$ cat src/rtl/gpu_mem_req_queue.sv
// Post-translation shader memory request queue: first-word fall-through FIFO toward memory,
// with faulting requests diverted into a sticky, software-clearable fault record.
module gpu_mem_req_queue #(
  parameter int ADDR_WIDTH = 32,
  parameter int DATA_WIDTH = 32,
  parameter int TAG_WIDTH  = 4,
  parameter int DEPTH      = 8
) (
  input  logic                         clk,
  input  logic                         rst_n,
  input  logic                         i_req_valid,
  output logic                         o_req_ready,
  input  logic [ADDR_WIDTH-1:0]        i_req_addr,
  input  logic                         i_req_error,
  input  logic                         i_req_we,
  input  logic [DATA_WIDTH-1:0]        i_req_wdata,
  input  logic [TAG_WIDTH-1:0]         i_req_tag,
  output logic                         o_mem_valid,
  input  logic                         i_mem_ready,
  output logic [ADDR_WIDTH-1:0]        o_mem_addr,
  output logic                         o_mem_we,
  output logic [DATA_WIDTH-1:0]        o_mem_wdata,
  output logic [TAG_WIDTH-1:0]         o_mem_tag,
  output logic                         o_fault_valid,
  output logic [ADDR_WIDTH-1:0]        o_fault_addr,
  output logic [TAG_WIDTH-1:0]         o_fault_tag,
  output logic [7:0]                   o_fault_count,
  input  logic                         i_fault_clear,
  output logic [$clog2(DEPTH+1)-1:0]   o_count,
  output logic                         o_full,
  output logic                         o_empty
);

  localparam int PW = $clog2(DEPTH);
  localparam int CW = $clog2(DEPTH+1);

  typedef struct packed {
    logic [ADDR_WIDTH-1:0] addr;
    logic                  we;
    logic [DATA_WIDTH-1:0] wdata;
    logic [TAG_WIDTH-1:0]  tag;
  } mem_req_t;

  mem_req_t       mem [DEPTH];
  mem_req_t       in_req;
  mem_req_t       head;
  logic [PW-1:0]  wr_ptr, rd_ptr;
  logic [CW-1:0]  count;
  logic           xfer, push, pop, fault;

  assign o_full      = (count == CW'(DEPTH));
  assign o_empty     = (count == '0);
  assign o_count     = count;
  // Ready depends only on registered occupancy, so a full queue stays
  // closed for the pop cycle and reopens on the following one.
  assign o_req_ready = !o_full;

  assign xfer  = i_req_valid & o_req_ready;
  assign push  = xfer & !i_req_error;
  assign fault = xfer &  i_req_error;
  assign pop   = o_mem_valid & i_mem_ready;

  assign in_req = '{addr: i_req_addr, we: i_req_we, wdata: i_req_wdata, tag: i_req_tag};

  assign head        = mem[rd_ptr];
  assign o_mem_valid = !o_empty;
  assign o_mem_addr  = head.addr;
  assign o_mem_we    = head.we;
  assign o_mem_wdata = head.wdata;
  assign o_mem_tag   = head.tag;

  // Storage is reset so the head outputs read zero out of reset.
  always_ff @(posedge clk or negedge rst_n) begin
    if (!rst_n) begin
      for (int i = 0; i < DEPTH; i++) mem[i] <= '0;
    end else if (push) begin
      mem[wr_ptr] <= in_req;
    end
  end

  always_ff @(posedge clk or negedge rst_n) begin
    if (!rst_n) begin
      wr_ptr <= '0;
      rd_ptr <= '0;
      count  <= '0;
    end else begin
      if (push) wr_ptr <= wr_ptr + PW'(1);
      if (pop)  rd_ptr <= rd_ptr + PW'(1);
      case ({push, pop})
        2'b10:   count <= count + CW'(1);
        2'b01:   count <= count - CW'(1);
        default: count <= count;
      endcase
    end
  end

  // A fault arriving with a clear starts a fresh record rather than being lost.
  always_ff @(posedge clk or negedge rst_n) begin
    if (!rst_n) begin
      o_fault_valid <= 1'b0;
      o_fault_addr  <= '0;
      o_fault_tag   <= '0;
      o_fault_count <= '0;
    end else if (fault && (!o_fault_valid || i_fault_clear)) begin
      o_fault_valid <= 1'b1;
      o_fault_addr  <= i_req_addr;
      o_fault_tag   <= i_req_tag;
      o_fault_count <= 8'd1;
    end else if (fault) begin
      if (o_fault_count != 8'hFF) o_fault_count <= o_fault_count + 8'd1;
    end else if (i_fault_clear) begin
      o_fault_valid <= 1'b0;
      o_fault_count <= '0;
    end
  end

endmodule

$ cat config.mk
export PLATFORM = asap7
export DESIGN_NAME = gpu_mem_req_queue
export DESIGN_NICKNAME = d
export VERILOG_FILES = /design/src/rtl/gpu_mem_req_queue.sv
export SDC_FILE = /design/constraint.sdc
export NUM_CORES = 1
export LEC_CHECK = 0
export CORE_ASPECT_RATIO = 0.9
export CORE_MARGIN = 1
export CORE_UTILIZATION = 52
export CORNER = TC
export CTS_BUF_LIST = BUFx4_ASAP7_75t_R
export DETAILED_ROUTE_END_ITERATION = 10
export DONT_BUFFER_PORTS = 1
export PLACE_DENSITY = 0.7
export RECOVER_POWER = 100
export REMOVE_ABC_BUFFERS = 1
export SETUP_SLACK_MARGIN = 10.0
export SYNTH_ARGS = -nofsm -noshare
export SYNTH_HDL_FRONTEND = slang
export SYNTH_SLANG_ARGS = --single-unit
$ cat constraint.sdc
# times in ps, capacitances in fF
create_clock -name clk -period 340 [get_ports clk]
set_clock_uncertainty 10 [all_clocks]
set_input_delay 0 -clock clk [delete_from_list [all_inputs] [get_ports clk]]
set_output_delay 0 -clock clk [all_outputs]
set_load 1 [all_outputs]
# After elaboration in Yosys (flattened, before gate mapping)
# Cells that the tools add are included.
# word_totals
register_bits	607
out_inout_bits	122
wordCells	86
# classes
add_sub_neg	5
magnitude_cmp	3
n_eq_ne	6
mux	14
n_bitwise	6
reduce_logical	13
# ops
cell	count
bitwise mux 552 bit	1
binary-select mux 69 bit (select 3 bit)	1
demux 69 bit (select 3 bit)	1
two-way mux 69 bit	3
two-way mux 8 bit	4
adder 8 x 1 -> 8 bit, second input constant	1
greater-or-equal comparator 4 bit, second input constant	2
!= test 8 bit, second input constant	1
inverter 3 -> 4 bit	2
case mux 4 bit (2 select lines)	1
adder 3 x 1 -> 3 bit, second input constant	2
adder 4 x 1 -> 4 bit, second input constant	1
AND 1 bit	4
== test 4 bit, second input constant	1
zero test 1 bit	4
zero test 4 bit	1
< comparator 4 x 1 -> 1 bit, second input constant	1
AND reduction 2 bit	2
nonzero test 2 bit	2
subtractor 4 x 1 -> 4 bit, second input constant	1
two-way mux 1 bit	3
!= test 3 x 1 -> 1 bit, second input constant	1
nonzero test 3 bit	1
== test 2 x 1 -> 1 bit, second input constant	1
other kinds (4)	5

# Depth between registers and ports, before layout
# Gate-level depths: netlist of the first run.
# logic_depth
depth_word	7
mapped_depth	10
ltp_nobuf	8

# Worst setup path after synthesis of the first run
# Ideal clock, no wire load.
# synth_timing
path_type	reg2reg
from	reg count[0], in the netlist o_count[0]
to	reg count[2], in the netlist o_count[2]
setup_ps	19.0
arrival_ps	291.3
slack_ps	19.7
stages_incl_launch_ff	10
cell_sequence	DFFASRHQNx1 AND4x2 OR2x2 BUFx3 NOR2x1 FAx1 INVx1 AND3x1 AO21x1 XNOR2x2
# synth_lines
element	line	rtl
from (decl)	48	logic [CW-1:0] count;
from (signal assigned)	90	2'b10: count <= count + CW'(1);
from (signal assigned)	91	2'b01: count <= count - CW'(1);
from (signal assigned)	92	default: count <= count;
zero test 4 bit (*)	52	assign o_empty = (count == '0);
net o_empty	31	output logic o_empty
zero test 1 bit (*)	66	assign o_mem_valid = !o_empty;
AND 1 bit (*)	61	assign pop = o_mem_valid & i_mem_ready;
== test 2 x 1 -> 1 bit or == test 2 bit (tied branches)	89	case ({push, pop})
case mux 4 bit (2 select lines) or nonzero test 2 bit (tied branches)	--	
# Mark *: on every way through the listed nets, which the timed path passes. The rest lies on a longest branch.
# A chain may end at the register's enable or synchronous reset.

# Worst setup path in the final report of the first run
# layout_timing
from	reg rd_ptr[0]
to	out o_mem_wdata[3]
# layout_between
elab_chain_len	4
# layout_lines
element	line	rtl
from (decl)	47	logic [PW-1:0] wr_ptr, rd_ptr;
from (signal assigned)	88	if (pop) rd_ptr <= rd_ptr + PW'(1);
inverter 3 -> 4 bit (not written as such)	65	assign head = mem[rd_ptr];
binary-select mux 69 bit (select 3 bit)	65	
two-way mux 69 bit (not written as such) (2 in a row)	65	
to (decl)	22	output logic [DATA_WIDTH-1:0] o_mem_wdata,
# Every way passes these cells. The select of a mux whose other input is x is not followed.

==> results of run 1 <==
[per-stage QoR]
| stage | hold WS [ps] | TNS (ps) | power, uW | instances | util (%) |
|---|---|---|---|---|---|
| 6_report | 11.42 | -10873 | 12480 | 4735 | 65.72 |
| 4_1_cts | 1.245 | -3193 | 11960 | 4634 | 62.85 |
| 3_3_place_gp | -30.04 | 0 | 9741 | 3887 | 55.25 |
| 2_1_floorplan | -31.16 | -287143 | 8160 | 3494 | - |
| 3_5_place_dp | -30.03 | 0 | 9789 | 3887 | 55.25 |
| 5_1_grt | 0.8206 | -14875 | 12870 | 4735 | 65.72 |
[logic make-up after synthesis]
group | count (synthesis)
AOI/OAI and AO/OA | 1030
and+or+nand+nor | 972
DFF | 607
buffers and inverters | 546
xor gates and xnor gates | 7
adders and majority gates | 1
other | 1
[repair_timing]
item                                   CTS  global route
pin swaps                               17            26
cloned                                  34            53
endpoints found under the hold margin  893            33
setup buffers                           11            43
hold buffers                           528             3
setup endpoints to repair              419           634
resized for setup                      121           300
[layout make-up]
class,count,share of cell area [%]
Inverter,270,2.122
Tie cell,607,4.578
Clock inverter,19,0.1910
Multi-Input combinational cell,2011,34.67
Timing Repair Buffer,805,14.73
Sequential cell,607,39.67
Clock buffer,155,2.727
Tap cell,261,1.312
[cell usage in the layout (no fill, tap or decap), types with 5 or more instances in the layout]
| cell | Yosys | routed |
|---|---|---|
| BUFx3 | 51 | 53 |
| BUFx4 | 0 | 167 |
| XNOR2x2 | 7 | 7 |
| OR4x1 | 7 | 7 |
| INVx1 | 269 | 267 |
| AO21x1 | 206 | 206 |
| BUFx4f | 11 | 17 |
| OA211x2 | 209 | 210 |
| AND4x2 | 5 | 5 |
| BUFx12f | 25 | 75 |
| INVx2 | 1 | 19 |
| AO21x2 | 180 | 180 |
| OAI21x1 | 70 | 70 |
| BUFx2 | 159 | 548 |
| NAND2x2 | 0 | 131 |
| OR2x2 | 73 | 73 |
| NOR2x1 | 306 | 306 |
| TIEHIx1 | 1 | 607 |
| BUFx6f | 29 | 76 |
| DFFASRHQNx1 | 607 | 607 |
| OR3x1 | 75 | 75 |
| OA21x2 | 359 | 359 |
| BUFx10 | 0 | 8 |
| BUFx16f | 0 | 10 |
| NAND2x1 | 493 | 362 |
[routing by layer]
metal | vias up | wire length, um
M7 | - | 0
M6 | 0 | 5
M5 | 5 | 260
M4 | 287 | 1826
M3 | 2875 | 5779
M2 | 19612 | 4072
M1 | 12251 | -
[worst min-delay path: stages]
cell and delay (ps):
BUFx2 15, BUFx2 17, BUFx2 17, BUFx2 17, BUFx2 17, BUFx2 17, BUFx2 26, AO21x1 24
[power breakdown]
part / leakage [uW] / total (uW) / internal (uW) / switching [uW]
sequential: 0.111 / 4580 / 3650 / 931
combinational: 0.304 / 6300 / 3620 / 2680
clock: 0.0195 / 1600 / 816 / 780
total: 0.435 / 12500 / 8090 / 4390
[sequential cells by signal, indices dropped and copies added, names as in the netlist]
register and cells:
o_fault_valid 1, o_fault_tag 4, o_fault_addr 32, o_fault_count 8, wr_ptr 3, o_count 4, mem 552, rd_ptr 3
[worst paths after layout]
kind	end	depth (start not counted)	start
max reg2reg	mem[272]$_DFFE_PN0P_	8	o_count[0]$_DFFE_PN0P_
min in group asynchronous	o_fault_addr[19]$_DFFE_PN0P_	9	rst_n
max in group asynchronous	mem[254]$_DFFE_PN0P_	12	rst_n
max	o_mem_wdata[3]	6	rd_ptr[0]$_DFFE_PN0P_
min	mem[76]$_DFFE_PN0P_	8	i_req_wdata[3]
min reg2reg	mem[106]$_DFFE_PN0P_	2	mem[106]$_DFFE_PN0P_
==> flow_summary.ini, run 1 <==
[critical_path]
crit_arrival_ps = 375
critPathMaxFanout = 31
reg2reg_setup_slack_ps = -35
cp_num_buf_inv = 3
worst_ep_required_time_ps = 330
cp-start-kind = flip-flop
cp_slowest_cell = DFFASRHQNx1
cp-end-kind = output pin
crit_chain = BUFx6f > INVx6 > BUFx12f > OA211x2 > AO21x1 > OA21x2
path_class = flip-flop to output pin
critPathTopFamily = compound AO/OA/AOI/OAI gates
max_stage_delay_ps = 60

[yosys]
synth.distinct_cells = 33
yosysSeqAreaShare_pct = 49.63
ys_top_cells_by_area = DFFASRHQNx1, NAND2x1, OA21x2, NOR2x1, OA211x2
syn_inst = 3164
yosys.area.top_type_share_pct = 49.63
ys_warn_count = 1
synth_xor_area_share_pct = 0.2421
ys_ff_latch = 607
synth-simple-area-share_pct = 18.46
ys.flop_type = DFFASRHQNx1
synth_comb_area_leader = compound AO/OA/AOI/OAI gates
yosysMostFrequentCell = DFFASRHQNx1
synth_top_area_cell = DFFASRHQNx1
postSynthAreaPerCell_sq_um = 0.1465
synth_common_cells = DFFASRHQNx1, NAND2x1, OA21x2
synth_area_sq_um = 463.7
async_reset_ff_share_pct = 100.0
synthAdderAreaFrac_pct = 0.04402
synth_compound_area_share_pct = 22.98

[place]
gp_congestion = 0.5558
place_ws_ps = 4.711
postPlaceCellArea_sq_um = 487.6
numPortBuffers = 0
dp.final_hpwl_mm = 5.939

[clocking]
cts_max_level = 3
ctsRootBufferMaster = BUFx4
clk_pin_slew_ps = 19
cts_tree = done
clockBufferDepth = 3
clk_latency_ps = 114
cts.sinks = 607
cts_made_buffers = 106

[pwr]
powerDensity_nw_per_um2 = 21510
p_leak_uw = 0.4346
vdd_drop_max_v = 0.006790

[cells_and_area]
nNetsFinal = 4484
n_antenna_cell = 0
multi_input_area_sq_um = 201.1
final_layout_size_suffix_gt1_share_pct = 43.63
fin_area_sq_um = 580.0
seq_area_sq_um = 230.1
fill_cells = 4369
area_growth_pct = 25.09

[drt]
dr.pass1.iters = 4
ant_nets = 0
via_per_inst = 7.398
routedWlPerCell_um = 2.522
drc = 0
detailroute.via_count = 35030
wirelength_mm = 11.94
drt-initial-drc-count = 790

[sta]
hold_viol_final = 0
setup_ws_ps = -44.80
setup_violations = 733
rsz0062_at_grt = true
clock.fmax_ghz = 2.599
fin_crit_ps = 384.8
finalMaxSlewViolations = 0
worstMarginPinSlew_ps = 262.8
finalCritPeriodShare_pct = 113.2
worst_slew_margin_rel_pct = 17.87

[global_routing]
grt_pass1_wl_mm = 16.77
track_usage_pct = 12.85
grt_use_m3_pct = 25.52
grt_max_degree = 269
grtUsagem2_pct = 32.39
grt.m4_usage_pct = 3.467
busiest_layer = M2
first_global_vias = 29879
grt_remaining_overflow = 0

[status]
violations = negative setup slack
status = finished, violations left

[floorplan]
initial_core_util_pct = 52.54
num_rows = 104
die_area_sq_um = 1015
ios = 197
die_h_um = 30.33
die_w_um = 33.48
coreArea_sq_um = 882.5

[job]
cap_violations = 0

[worst_hold_path]
hold_path.class = input pin to flip-flop
Power figures use the tool's default switching activity.
==> run 2: changes to the inputs <==
--- a/config.mk
+++ b/config.mk
@@ -19,3 +19,4 @@
 export SYNTH_ARGS = -nofsm -noshare
 export SYNTH_HDL_FRONTEND = slang
 export SYNTH_SLANG_ARGS = --single-unit
+export TNS_END_PERCENT = 50
==> constraint.sdc (replaced) <==
# times in ps, capacitances in fF
create_clock -name clk -period 435 [get_ports clk]
set_clock_uncertainty 10 [all_clocks]
set_input_delay 0 -clock clk [delete_from_list [all_inputs] [get_ports clk]]
set_output_delay 0 -clock clk [all_outputs]
set_load 1 [all_outputs]
==> run 2 against run 1 <==
Compared with the run above: the run ends with max-capacitance violations, max-slew violations, negative setup slack unresolved; combinational power shrank 28%; setup slack better by 2.4 ps; largest cell class unchanged; clock power fell by 24%; highest routed layer is now M5; die area is the same; register-to-register slack improved by 26 ps; sequential share of layout area up 2.1 points; non-clock buffer count shrank 36; critical endpoint is now o_mem_addr[23].
==> flow_summary.ini, run 2 (synthesis gave the netlist of run 1 again) <==
[global_routing]
grt_remaining_overflow = 0
first_global_vias = 29686
track_usage_pct = 11.90
grt_pass1_wl_mm = 15.85
grt_max_degree = 269

[cells_and_area]
final_common_cell = BUFx2
mostFrequentLayoutCells = BUFx2, DFFASRHQNx1, TIEHIx1, NAND2x1, OA21x2
top_regs = mem: 552 flops, o_fault_addr: 32 flops, o_fault_count: 8 flops
fin_area_sq_um = 551.4
final_layout_size_suffix_gt1_share_pct = 40.63
largest_register_ffs = 552
largest_register = mem
fin_util_pct = 62.49
nNetsFinal = 4444
area_growth_pct = 18.93
n_antenna_cell = 0

[drt]
drt-initial-drc-count = 726
wirelength_mm = 10.54
ant_nets = 0
dr_wl_m3_mm = 5.083
m2_length_mm = 3.813
m4WireLength_mm = 1.380
dr.pass1.iters = 4
top_layer_used = M5
routedWlPerCell_um = 2.244
drc = 0
via_per_inst = 7.235
detailroute.via_count = 33974

[critical_path]
cp_slowest_cell = DFFASRHQNx1
critPathMaxFanout = 65
crit_arrival_ps = 467
crit_chain = BUFx12 > BUFx16f > NAND2x1 > OA211x2 > OR3x1 > OA21x2
critPathTopFamily = flip-flops
cp-start-kind = flip-flop
cp_num_buf_inv = 2
worst_ep_required_time_ps = 425
max_stage_delay_ps = 85
path_class = flip-flop to output pin
cp-end-kind = output pin

[sta]
setup_ws_ps = -42.37
hold_viol_final = 0
worstMarginPinSlew_ps = 435.1
hold_ws_ps = 11.50
finalMaxSlewViolations = 122
rsz0062_at_grt = true
setup_violations = 63
worst_slew_margin_rel_pct = -35.98
fin_crit_ps = 477.4
finalCritPeriodShare_pct = 109.7
clock.fmax_ghz = 2.095

[place]
dp.final_hpwl_mm = 5.304
postPlaceCellArea_sq_um = 478.4
numPortBuffers = 0
place_ws_ps = 58.84
gp_congestion = 0.5454

[status]
violations = max-capacitance violations, max-slew violations, negative setup slack
status = finished, violations left

[floorplan]
die_h_um = 30.33
die_area_sq_um = 1015
die_w_um = 33.48
coreArea_sq_um = 882.5
initial_core_util_pct = 52.54
ios = 197
num_rows = 104

[clocking]
cts_max_level = 3
clk_latency_ps = 112
cts_made_buffers = 103
cts.sinks = 607
cts_tree = done
ctsRootBufferMaster = BUFx4
clk_pin_slew_ps = 19
clockBufferDepth = 3

[pwr]
vdd_drop_max_v = 0.006408
powerDensity_nw_per_um2 = 16770
p_leak_uw = 0.3623

[worst_hold_path]
hold_path.class = input pin to flip-flop

[job]
cap_violations = 1
[run 2: worst paths after layout]
check	from	slack (ps)	depth (start not counted)	to
max reg2reg	o_count[0]$_DFFE_PN0P_	-9	8	mem[132]$_DFFE_PN0P_
max in group asynchronous	rst_n	-6	11	mem[305]$_DFFE_PN0P_
min reg2reg	mem[128]$_DFFE_PN0P_	60	2	mem[128]$_DFFE_PN0P_
min in group asynchronous	rst_n	27	9	o_fault_addr[18]$_DFFE_PN0P_
max	rd_ptr[0]$_DFFE_PN0P_	-42	6	o_mem_addr[23]
min	i_req_addr[6]	11	8	o_fault_addr[6]$_DFFE_PN0P_
[run 2: what timing repair did]
action / 4_1_cts / 5_1_grt
pin swaps: 0 / 26
setup buffers: 1 / 17
hold endpoints to repair: 893 / 18
setup endpoints to repair: 61 / 106
cloned: 1 / 13
hold buffers: 676 / 5
gates resized for setup: 25 / 64
[run 2: worst min-delay path, stage by stage]
cell and delay, ps:
BUFx2 16, BUFx2 18, BUFx2 17, BUFx2 17, BUFx2 17, BUFx2 21, AO21x1 21, BUFx2 18
[run 2: area by class of cell]
class,instances,area [sq um]
clock buffers,148,15.10
tie cells,607,26.55
flip-flops and latches,607,230.1
inverters,270,11.96
clock inverters,24,1.414
repair buffers,769,64.01
fillers,4545,331.1
well taps,261,7.611
multi-input cells,2010,194.7
[run 2: report_power, final]
part / switching [uW] / leakage, uW / internal, uW / total [uW]
Clock: 602 / 0.0189 / 613 / 1220
Combinational: 1950 / 0.232 / 2570 / 4520
Sequential: 661 / 0.111 / 2850 / 3510
[run 2: per-layer routing]
layer  vias to the layer above  GRT usage, %
M1                       12168             -
M2                       19003         30.11
M3                        2524         23.50
M4                         279         2.873
M5                           0         2.149
M6                           0             0
M7                           -             0
[run 2: metrics by stage]
stage               instances  setup TNS (ps)  total power (uW)
global placement         3809               0              7534
global route             4696          -621.6              9575
detailed placement       3809               0              7566
floorplan                3494         -228227              6515
CTS                      4659               0              9032
finish                   4696          -498.8              9247
==> run 3: changes to the inputs <==
--- a/config.mk
+++ b/config.mk
@@ -5,17 +5,17 @@
 export SDC_FILE = /design/constraint.sdc
 export NUM_CORES = 1
 export LEC_CHECK = 0
-export CORE_ASPECT_RATIO = 0.9
 export CORE_MARGIN = 1
-export CORE_UTILIZATION = 52
+export CORE_UTILIZATION = 65
 export CORNER = TC
 export CTS_BUF_LIST = BUFx4_ASAP7_75t_R
 export DETAILED_ROUTE_END_ITERATION = 10
 export DONT_BUFFER_PORTS = 1
-export PLACE_DENSITY = 0.7
+export PLACE_DENSITY = 0.84
 export RECOVER_POWER = 100
 export REMOVE_ABC_BUFFERS = 1
 export SETUP_SLACK_MARGIN = 10.0
+export SLEW_MARGIN = 20
 export SYNTH_ARGS = -nofsm -noshare
 export SYNTH_HDL_FRONTEND = slang
 export SYNTH_SLANG_ARGS = --single-unit
==> run 3 against run 2 <==
Compared with the run above: the flow finishes with violations (max-slew violations, negative setup slack); critical path type is now input pin to asynchronous set/reset pin; hold slack got worse by 3.5 ps; wire length rose by 0.86%; total power fell by 1.7%; combinational power fell by 3%; critical path depth rose by 6; sequential share of layout area rose by 0.64 points; maximum frequency rose by 7.7%; register-to-register slack improved by 20 ps; highest routed layer unchanged; clock power barely moved; cell count fell by 1.4%; sequential cell count did not move.
==> flow_summary.ini, run 3 (synthesis gave the netlist of run 1 again) <==
[status]
status = finished, violations left
violations = max-slew violations, negative setup slack

[drt]
drt-initial-drc-count = 947
wirelength_mm = 10.63
ant_nets = 0
routedWlPerCell_um = 2.294
detailroute.via_count = 34403
dr.pass1.iters = 6
drc = 0
via_per_inst = 7.427

[critical_path]
cp_slowest_cell = BUFx2
crit_arrival_ps = 565
cp_num_buf_inv = 12
critPathMaxFanout = 124
max_stage_delay_ps = 141
crit_chain = BUFx2 > BUFx2 > BUFx2 > BUFx2 > BUFx2 > BUFx2 > BUFx2 > BUFx2 > BUFx24 > BUFx24 > BUFx2 > BUFx6f
r2r_cells = 8
r2r_end = mem[454]$_DFFE_PN0P_
cp-end-kind = asynchronous set/reset pin
path_class = input pin to asynchronous set/reset pin
critPathTopFamily = buffers and inverters
worstReg2RegStart = o_count[0]$_DFFE_PN0P_
worst_ep_required_time_ps = 557
crit_path_frequent_cell = BUFx2
cp-start-kind = input pin
reg2reg_setup_slack_ps = 11

[sta]
worstMarginPinSlew_ps = 389.4
hold_ws_ps = 7.982
worst_slew_margin_rel_pct = -21.68
fin_crit_ps = 443.2
finalCritPeriodShare_pct = 101.9
setup_tns_ps = -130.2
rsz0062_at_grt = true
hold_viol_final = 0
setup_violations = 27
finalMaxSlewViolations = 159
clock.fmax_ghz = 2.257
setup_ws_ps = -8.163

[floorplan]
die_area_sq_um = 824.1
ios = 197
num_rows = 98
die_h_um = 28.71
coreArea_sq_um = 705.8
die_w_um = 28.71
initial_core_util_pct = 65.69

[clocking]
cts_made_buffers = 103
cts.sinks = 607
cts_max_level = 3
cts_tree = done
clockBufferDepth = 3
ctsRootBufferMaster = BUFx4
clk_pin_slew_ps = 18
clk_latency_ps = 113

[pwr]
p_leak_uw = 0.3529
vdd_drop_max_v = 0.007609
powerDensity_nw_per_um2 = 16740

[global_routing]
grt_pass1_wl_mm = 16.74
track_usage_pct = 15.32
grt.m4_usage_pct = 3.901
grt_max_degree = 230
grt_remaining_overflow = 0
busiest_layer = M2
grtUsagem2_pct = 35.23
grt_use_m3_pct = 32.90
first_global_vias = 32089

[cells_and_area]
largest_register = mem
top_regs = mem: 552 flops, o_fault_addr: 32 flops, o_fault_count: 8 flops
area_growth_pct = 17.14
mostFrequentLayoutCells = BUFx2, DFFASRHQNx1, TIEHIx1, NAND2x1, OA21x2
largest_register_ffs = 552
final_layout_size_suffix_gt1_share_pct = 39.44
fin_util_pct = 76.95
final_common_cell = BUFx2
fill_cells = 3042
nNetsFinal = 4406
n_antenna_cell = 0

[place]
gp_congestion = 0.5611
numPortBuffers = 0
dp.final_hpwl_mm = 5.646

[worst_hold_path]
holdPathEnd = mem[501]$_DFFE_PN0P_
holdPathStages = 8
hold_path.class = input pin to flip-flop
min_from = i_req_wdata[14]

[job]
cap_violations = 0
[run 3: changes by cell type in the layout (fill, tap and decap cells not counted), sizes merged]
cell	previous run	this run
BUF	917	881
INV	294	281
[run 3: timing repair]
item	4_1_cts	5_1_grt
hold buffers	663	4
gates resized for setup	2	1
endpoints found under the setup margin	62	26
endpoints found under the hold margin	971	8
setup buffers	3	5
pin swaps	0	5
[run 3: metal layers]
metal  part of all wire [%]  routed length, um  up-vias
M7                        0                  0        -
M5                      3.2                345        0
M2                       29               3061    18573
M6                        0                  0        0
M4                       16               1712      377
M3                       52               5506     3372
M1                        -                  -    12081
[run 3: worst reg2reg max path: stages, from the launching register on]
cell         delay [ps]
DFFASRHQNx1          80
AND3x1               34
AO211x2              28
BUFx2                25
OR4x1                52
BUFx24               40
NAND2x1              90
OA21x2               27
BUFx2                19
[run 3: report_power, final]
part           leakage [uW]  internal [uW]  switching (uW)
sequential            0.111           2850             671
clock                0.0185            615             585
combinational         0.223           2420            1950
total                 0.353           5890            3200
[run 3: final cells by class]
class / count / area (sq um) / share of cell area (%)
inverter: 270 / 11.91 / 2.193
multi-input combinational: 2010 / 193.4 / 35.60
tap: 246 / 7.173 / 1.321
tie: 607 / 26.55 / 4.888
timing repair buffer: 731 / 58.01 / 10.68
clock inverter: 11 / 0.6853 / 0.1262
clock buffer: 150 / 15.31 / 2.819
sequential: 607 / 230.1 / 42.37
[run 3: how the worst max path moves through the flow]
stage	startpoint	endpoint	slack [ps]	cells after the start
floorplan	rd_ptr[1]$_DFFE_PN0P_	o_mem_addr[10]	-1791	4
global placement	o_count[2]$_DFFE_PN0P_	mem[194]$_DFFE_PN0P_	78	6
detailed placement	o_count[0]$_DFFE_PN0P_	mem[142]$_DFFE_PN0P_	72	6
CTS	rd_ptr[1]$_DFFE_PN0P_	o_mem_wdata[11]	20	5
global route	o_count[0]$_DFFE_PN0P_	mem[332]$_DFFE_PN0P_	5	9
finish	rst_n	mem[399]$_DFFE_PN0P_	-8	12
[run 3: per-stage QoR]
| stage | std cells | instance area, sq um | worst slack [ps] | total power [uW] |
|---|---|---|---|---|
| floorplan | 3494 | 461.9 | -1791 | 6515 |
| global placement | 3793 | 478.2 | 78.02 | 7509 |
| detailed placement | 3793 | 478.2 | 72.15 | 7595 |
| CTS | 4620 | 542.9 | 19.84 | 9009 |
| global route | 4632 | 543.1 | 5.160 | 9374 |
| finish | 4632 | 543.1 | -8.163 | 9091 |
